$ cat src/rtl/if_id_stage.sv
// Fetch-to-decode pipeline register with valid/ready handshake, flush and immediate-extender op decode.
// Define IF_ID_SKID_EN for a 2-entry skid buffer (registered in_ready); default is a single register.

`ifndef EXT_OP_SE
`define EXT_OP_SE 2'b00
`endif
`ifndef EXT_OP_ZE
`define EXT_OP_ZE 2'b01
`endif
`ifndef EXT_OP_LS
`define EXT_OP_LS 2'b10
`endif

// Handshake: a transfer happens on a rising edge where valid and ready are both 1;
// a producer holds valid and its payload stable until that transfer, and valid never
// depends on ready. flush overrides any same-cycle input transfer.
module if_id_stage #(
  parameter logic [31:0] PC_RESET  = 32'h0000_3000,
  parameter logic [31:0] NOP_INSTR = 32'h0000_0000
) (
  input  logic        clk,
  input  logic        rst,
  input  logic        in_valid,
  output logic        in_ready,
  input  logic [31:0] in_pc,
  input  logic [31:0] in_instr,
  input  logic        flush,
  output logic        out_valid,
  input  logic        out_ready,
  output logic [31:0] out_pc,
  output logic [31:0] out_instr,
  output logic [4:0]  out_rs,
  output logic [4:0]  out_rt,
  output logic [4:0]  out_rd,
  output logic [15:0] out_im,
  output logic [1:0]  out_ext_op
);

  function automatic logic [1:0] ext_decode(input logic [5:0] opcode);
    logic [1:0] op;
    op = `EXT_OP_SE;
    case (opcode)
      6'h0C, 6'h0D, 6'h0E: op = `EXT_OP_ZE;
      6'h0F:               op = `EXT_OP_LS;
      default:             op = `EXT_OP_SE;
    endcase
    return op;
  endfunction

  logic        main_valid;
  logic [31:0] main_pc;
  logic [31:0] main_instr;
  logic [1:0]  main_ext;
  logic [1:0]  in_ext;
  logic        accept;
  logic        consume;

  assign in_ext  = ext_decode(in_instr[31:26]);
  assign accept  = in_valid & in_ready & ~flush;
  assign consume = main_valid & out_ready;

`ifdef IF_ID_SKID_EN
  logic        skid_valid;
  logic [31:0] skid_pc;
  logic [31:0] skid_instr;
  logic [1:0]  skid_ext;

  // Ready depends only on skid occupancy, so no combinational path from out_ready.
  assign in_ready = ~skid_valid;

  always_ff @(posedge clk or posedge rst) begin
    if (rst) begin
      skid_valid <= 1'b0;
      skid_pc    <= PC_RESET;
      skid_instr <= NOP_INSTR;
      skid_ext   <= `EXT_OP_SE;
    end else if (flush) begin
      skid_valid <= 1'b0;
    end else if (consume && skid_valid) begin
      skid_valid <= 1'b0;
    end else if (main_valid && !out_ready && accept) begin
      skid_valid <= 1'b1;
      skid_pc    <= in_pc;
      skid_instr <= in_instr;
      skid_ext   <= in_ext;
    end
  end
`else
  assign in_ready = ~main_valid | out_ready;
`endif

  always_ff @(posedge clk or posedge rst) begin
    if (rst) begin
      main_valid <= 1'b0;
      main_pc    <= PC_RESET;
      main_instr <= NOP_INSTR;
      main_ext   <= `EXT_OP_SE;
    end else if (flush) begin
      main_valid <= 1'b0;
      main_pc    <= PC_RESET;
      main_instr <= NOP_INSTR;
      main_ext   <= `EXT_OP_SE;
`ifdef IF_ID_SKID_EN
    end else if (consume && skid_valid) begin
      main_pc    <= skid_pc;
      main_instr <= skid_instr;
      main_ext   <= skid_ext;
`endif
    end else if (!main_valid || out_ready) begin
      if (accept) begin
        main_valid <= 1'b1;
        main_pc    <= in_pc;
        main_instr <= in_instr;
        main_ext   <= in_ext;
      end else if (consume) begin
        // Drained: keep the last PC but show a NOP so decode never sees stale fields.
        main_valid <= 1'b0;
        main_instr <= NOP_INSTR;
        main_ext   <= `EXT_OP_SE;
      end
    end
  end

  assign out_valid  = main_valid;
  assign out_pc     = main_pc;
  assign out_instr  = main_instr;
  assign out_ext_op = main_ext;
  assign out_rs     = main_instr[25:21];
  assign out_rt     = main_instr[20:16];
  assign out_rd     = main_instr[15:11];
  assign out_im     = main_instr[15:0];

endmodule

$ cat config.mk
export PLATFORM = ihp-sg13g2
export DESIGN_NAME = if_id_stage
export DESIGN_NICKNAME = d
export VERILOG_FILES = /design/src/rtl/if_id_stage.sv
export SDC_FILE = /design/constraint.sdc
export NUM_CORES = 1
export LEC_CHECK = 0
export BUFFER_PORTS_ARGS = -buffer_cell sg13g2_buf_1
export CAP_MARGIN = 10
export CORE_AREA = 30 30 145 148
export CTS_BUF_LIST = sg13g2_buf_8 sg13g2_buf_16
export DETAILED_ROUTE_END_ITERATION = 10
export DIE_AREA = 0 0 175 178
export PLACE_DENSITY = 0.76
export SYNTH_ARGS = -nofsm -noshare
export SYNTH_HDL_FRONTEND = slang
export SYNTH_SLANG_ARGS = --single-unit
$ cat constraint.sdc
create_clock -name clk -period 1.6 [get_ports clk]
set_input_delay 0.24 -clock clk [delete_from_list [all_inputs] [get_ports clk]]
set_output_delay 0.24 -clock clk [all_outputs]
set_load 0.1 [all_outputs]
==> summary by stage <==
Status
The final reports fail on fanout limit. The flow ran to the end, but the final reports show violations.

Die
The number of cell rows is 31. In this run the count of I/O pins placed on the die edge is 168. For this floorplan the total number of well-tap instances is 0. The die covers 31200 um2. The width of the die is 175 um. After floorplanning, the core was sized to cover 13400 um2.

The vertical extent of the die is 178 um. The starting utilization of the core area is 0.401.

Clocking
The clock net sink count is 67. The root buffer cell is sg13g2_buf_8. The TritonCTS clock tree is built. The clock transition at the registers of the reported paths is about 30 ps. The maximum buffer depth of the clock tree is 2. In this run, post-CTS repair resized a total of 0 instances. The setup fix buffers added after clock tree synthesis is 0.

Hold repair after CTS inserted 0 buffers. CTS built an H-tree with a depth of 4. Counting the buffers created by CTS gives 17. Clock latency on the worst-skew pair, taken at its later pin, is 290 ps.

Yosys
The register area share after synthesis is 0.609. The main combinational cell family by area after synthesis is buffers and inverters. The proportion of synthesized area in mux cells is 0. The share of synthesized cell area in and, or, nand and nor gates is 0.118. Of the total synthesized cell area, the portion taken by XOR and XNOR cells is 0. The area fraction in compound gates after synthesis is 0.117. The total of warnings raised by yosys is 1. The synthesized netlist occupies a cell area of 5390 um2. Counting every instance in the synthesized netlist gives approximately 320. Synthesis inferred 67 register bits. Synthesis instantiated 17 different standard cells from the library. The total nets after synthesis is 393. The post-synthesis average cell area is about 17 um2.

Global route
The overall track demand over capacity in global routing is 0.0605. The first global-routing pass estimated 20.0 mm of wire. The remaining global-route overflow is 0. The maximum number of pins on one net before global-route repair is 17.

The initial antenna violation count is 0. The number of global-route vias before repair is 2638.

Timing
The number of setup violations in the final report is 0. Dividing the final minimum period by the clock period gives 0.736. The total negative slack for setup checks is 0 ps. The routed design could run at a clock period as short as 1180 ps. The clock tree skew after final layout is approximately 2.1 ps. The max-slew violation total from the final report was 0. The max-fanout violation count is 1. In this run the tightest slew margin relative to its limit is 0.819. Setup repair after global routing left no endpoint under its margin. The total count of hold-check failures in the final report is 0. Derived from the worst setup path, the maximum achievable clock frequency is 849 MHz. The pin slew with the least headroom to its limit is 454 ps.

Worst setup path
The number of cells on the critical path is 2. In this run the worst setup path begins at out_valid. The peak per-stage delay on the critical path is roughly 330 ps. The type of element capturing the critical path is a primary output. Walking the worst path, the cells encountered are nand2b_2 -> buf_1.

The slack of the worst reg-to-reg path is 490 ps. The logic depth of the worst register-to-register path is 6. The end point of the critical path is in_ready. The startpoint identified for the worst register-to-register timing path is out_valid. At the worst endpoint, the required time is 1360 ps.

In this run the worst path has a maximum fanout of 6. The slowest stage of the critical path belongs to the cell sg13g2_buf_1. The endpoint identified for the worst register-to-register timing path is out_instr[27]. The startpoint type of the worst setup path is a register. The kind of cell adding the most delay to the critical path is buffers and inverters. The type of the worst setup path is register to primary output.

The buffering stage count on the worst path with inverters included is 1. The data arrival time at the worst-slack endpoint is 940 ps.

Drt
Before antenna repair, the detailed router went through 4 iterations. The residual DRC count is 0. Summing over every cut layer, the via total after detailed routing is 2520.

The first routing iteration left 98 violations. The post-route antenna net violation count is 0. The wire length after detailed routing is 14.1 mm.

Using the TritonRoute via totals, the vias-per-cell ratio works out to 4.96. The average detailed-routed wire length per instance is 27.7 um.

Place
The placed wire-length estimate after detailed placement is 11.8 mm. The count of input and output buffers is roughly 170. The post-detailed-placement cell area is 6410 um2.

The global placer's final weighted congestion is between 0.6 and 0.7.

Finish
The post-route cell area is ~7200 um2. The relative area change from synthesis to final layout is 34.1%. The fraction of layout instances using a drive strength above 1 is 0.0945. The repair_antennas step left the layout with diodes totalling 0.

At the end of the flow, the number of nets in the layout was 566. Leaving out fill and tap cells, the most frequent cell in the layout is sg13g2_buf_1. In the layout the commonest cells are 191 x sg13g2_buf_1, 81 x sg13g2_inv_1, 67 x sg13g2_o21ai_1, 67 x sg13g2_dfrbpq_1, 46 x sg13g2_nand2_1. The number of inserted filler cells in the final layout is approximately 750.

Power and ir drop
The worst-case IR drop observed on VDD is 8520 uV. In this run the power density over the cells is 732 nW/um2. The static leakage is ~430 nW.

The total power after layout is roughly 5.3 mW.

Min path
The tightest min-delay check is of the primary input to register type.

Run
The count of max-cap constraint violations is 0.
## cells in the mapped netlist
| library cell | count | area [um2] |
|---|---|---|
| sg13g2_nand2_1 | 46 | 334 |
| sg13g2_buf_1 | 31 | 225 |
| sg13g2_o21ai_1 | 67 | 608 |
| sg13g2_buf_2 | 3 | 27.2 |
| sg13g2_buf_8 | 6 | 142 |
| sg13g2_nand4_1 | 2 | 21.8 |
| sg13g2_nand2b_2 | 1 | 14.5 |
| sg13g2_nand2b_1 | 1 | 9.07 |
| sg13g2_a21oi_2 | 1 | 14.5 |
| sg13g2_inv_1 | 69 | 376 |
| sg13g2_and2_1 | 2 | 18.1 |
| sg13g2_a21oi_1 | 1 | 9.07 |
| sg13g2_nand2_2 | 20 | 218 |
| sg13g2_nor3_1 | 1 | 9.07 |
| sg13g2_buf_4 | 5 | 72.6 |
| sg13g2_dfrbpq_1 | 67 | 3280 |
| sg13g2_nor2b_1 | 1 | 9.07 |
## worst reg2reg max path, delay by kind of cell (launching register included)
| family | cells | stage delay [ps] |
|---|---|---|
| simple gates | 2 | 320 |
| buf+inv | 2 | 290 |
| flops | 1 | 210 |
| compound gates | 2 | 170 |
## registers in the layout, summed over array words and instances, names as in the netlist
signal / flops
out_pc: 32
out_valid: 1
out_instr: 32
out_ext_op: 2
## routing by layer
layer	track usage	vias up	routed length [um]
Metal2	0.150	1132	7410
Metal4	0	0	236
Metal5	0	-	0
Metal1	-	1360	-
Metal3	0.0981	28	6420
## power breakdown
group          total (mW)  internal [mW]  switching, mW
clock network        2.12           1.52          0.602
registers            2.42           2.38         0.0366
logic               0.753          0.115          0.637
total                5.29           4.01           1.28
## cells by family after synthesis
logic type	after synthesis
AOI/OAI and AO/OA	69
DFF	67
and+or+nand+nor	74
buffers and inverters	114
## per-stage QoR
step | cells | util | setup WS, ps | hold slack [ps]
after CTS | 508 | 0.538 | 394 | 82.9
after detailed placement | 478 | 0.477 | 347 | 272
after floorplan | 324 | - | 38.5 | 263
after global routing | 508 | 0.538 | 347 | 86.5
after global placement | 478 | 0.477 | 427 | 269
final | 508 | 0.538 | 423 | 96.5
## worst min path at each step
stage | depth (start not counted) | from | end
after global placement | 2 | out_pc[27] | out_pc[27]
final | 2 | in_pc[13] | out_pc[13]
after detailed placement | 2 | out_pc[5] | out_pc[5]
after global routing | 2 | in_pc[12] | out_pc[12]
after floorplan | 2 | out_pc[12] | out_pc[12]
after CTS | 2 | in_pc[12] | out_pc[12]
## layout make-up
class | count | area (um2) | area share
sequential | 67 | 3280 | 0.454
clock inverter | 13 | 70.8 | 0.00979
timing repair buffer | 199 | 1480 | 0.205
clock buffer | 17 | 749 | 0.104
inverter | 69 | 377 | 0.0522
multi-input combinational | 143 | 1260 | 0.175
Note: power is estimated with default switching activity, not from simulation.
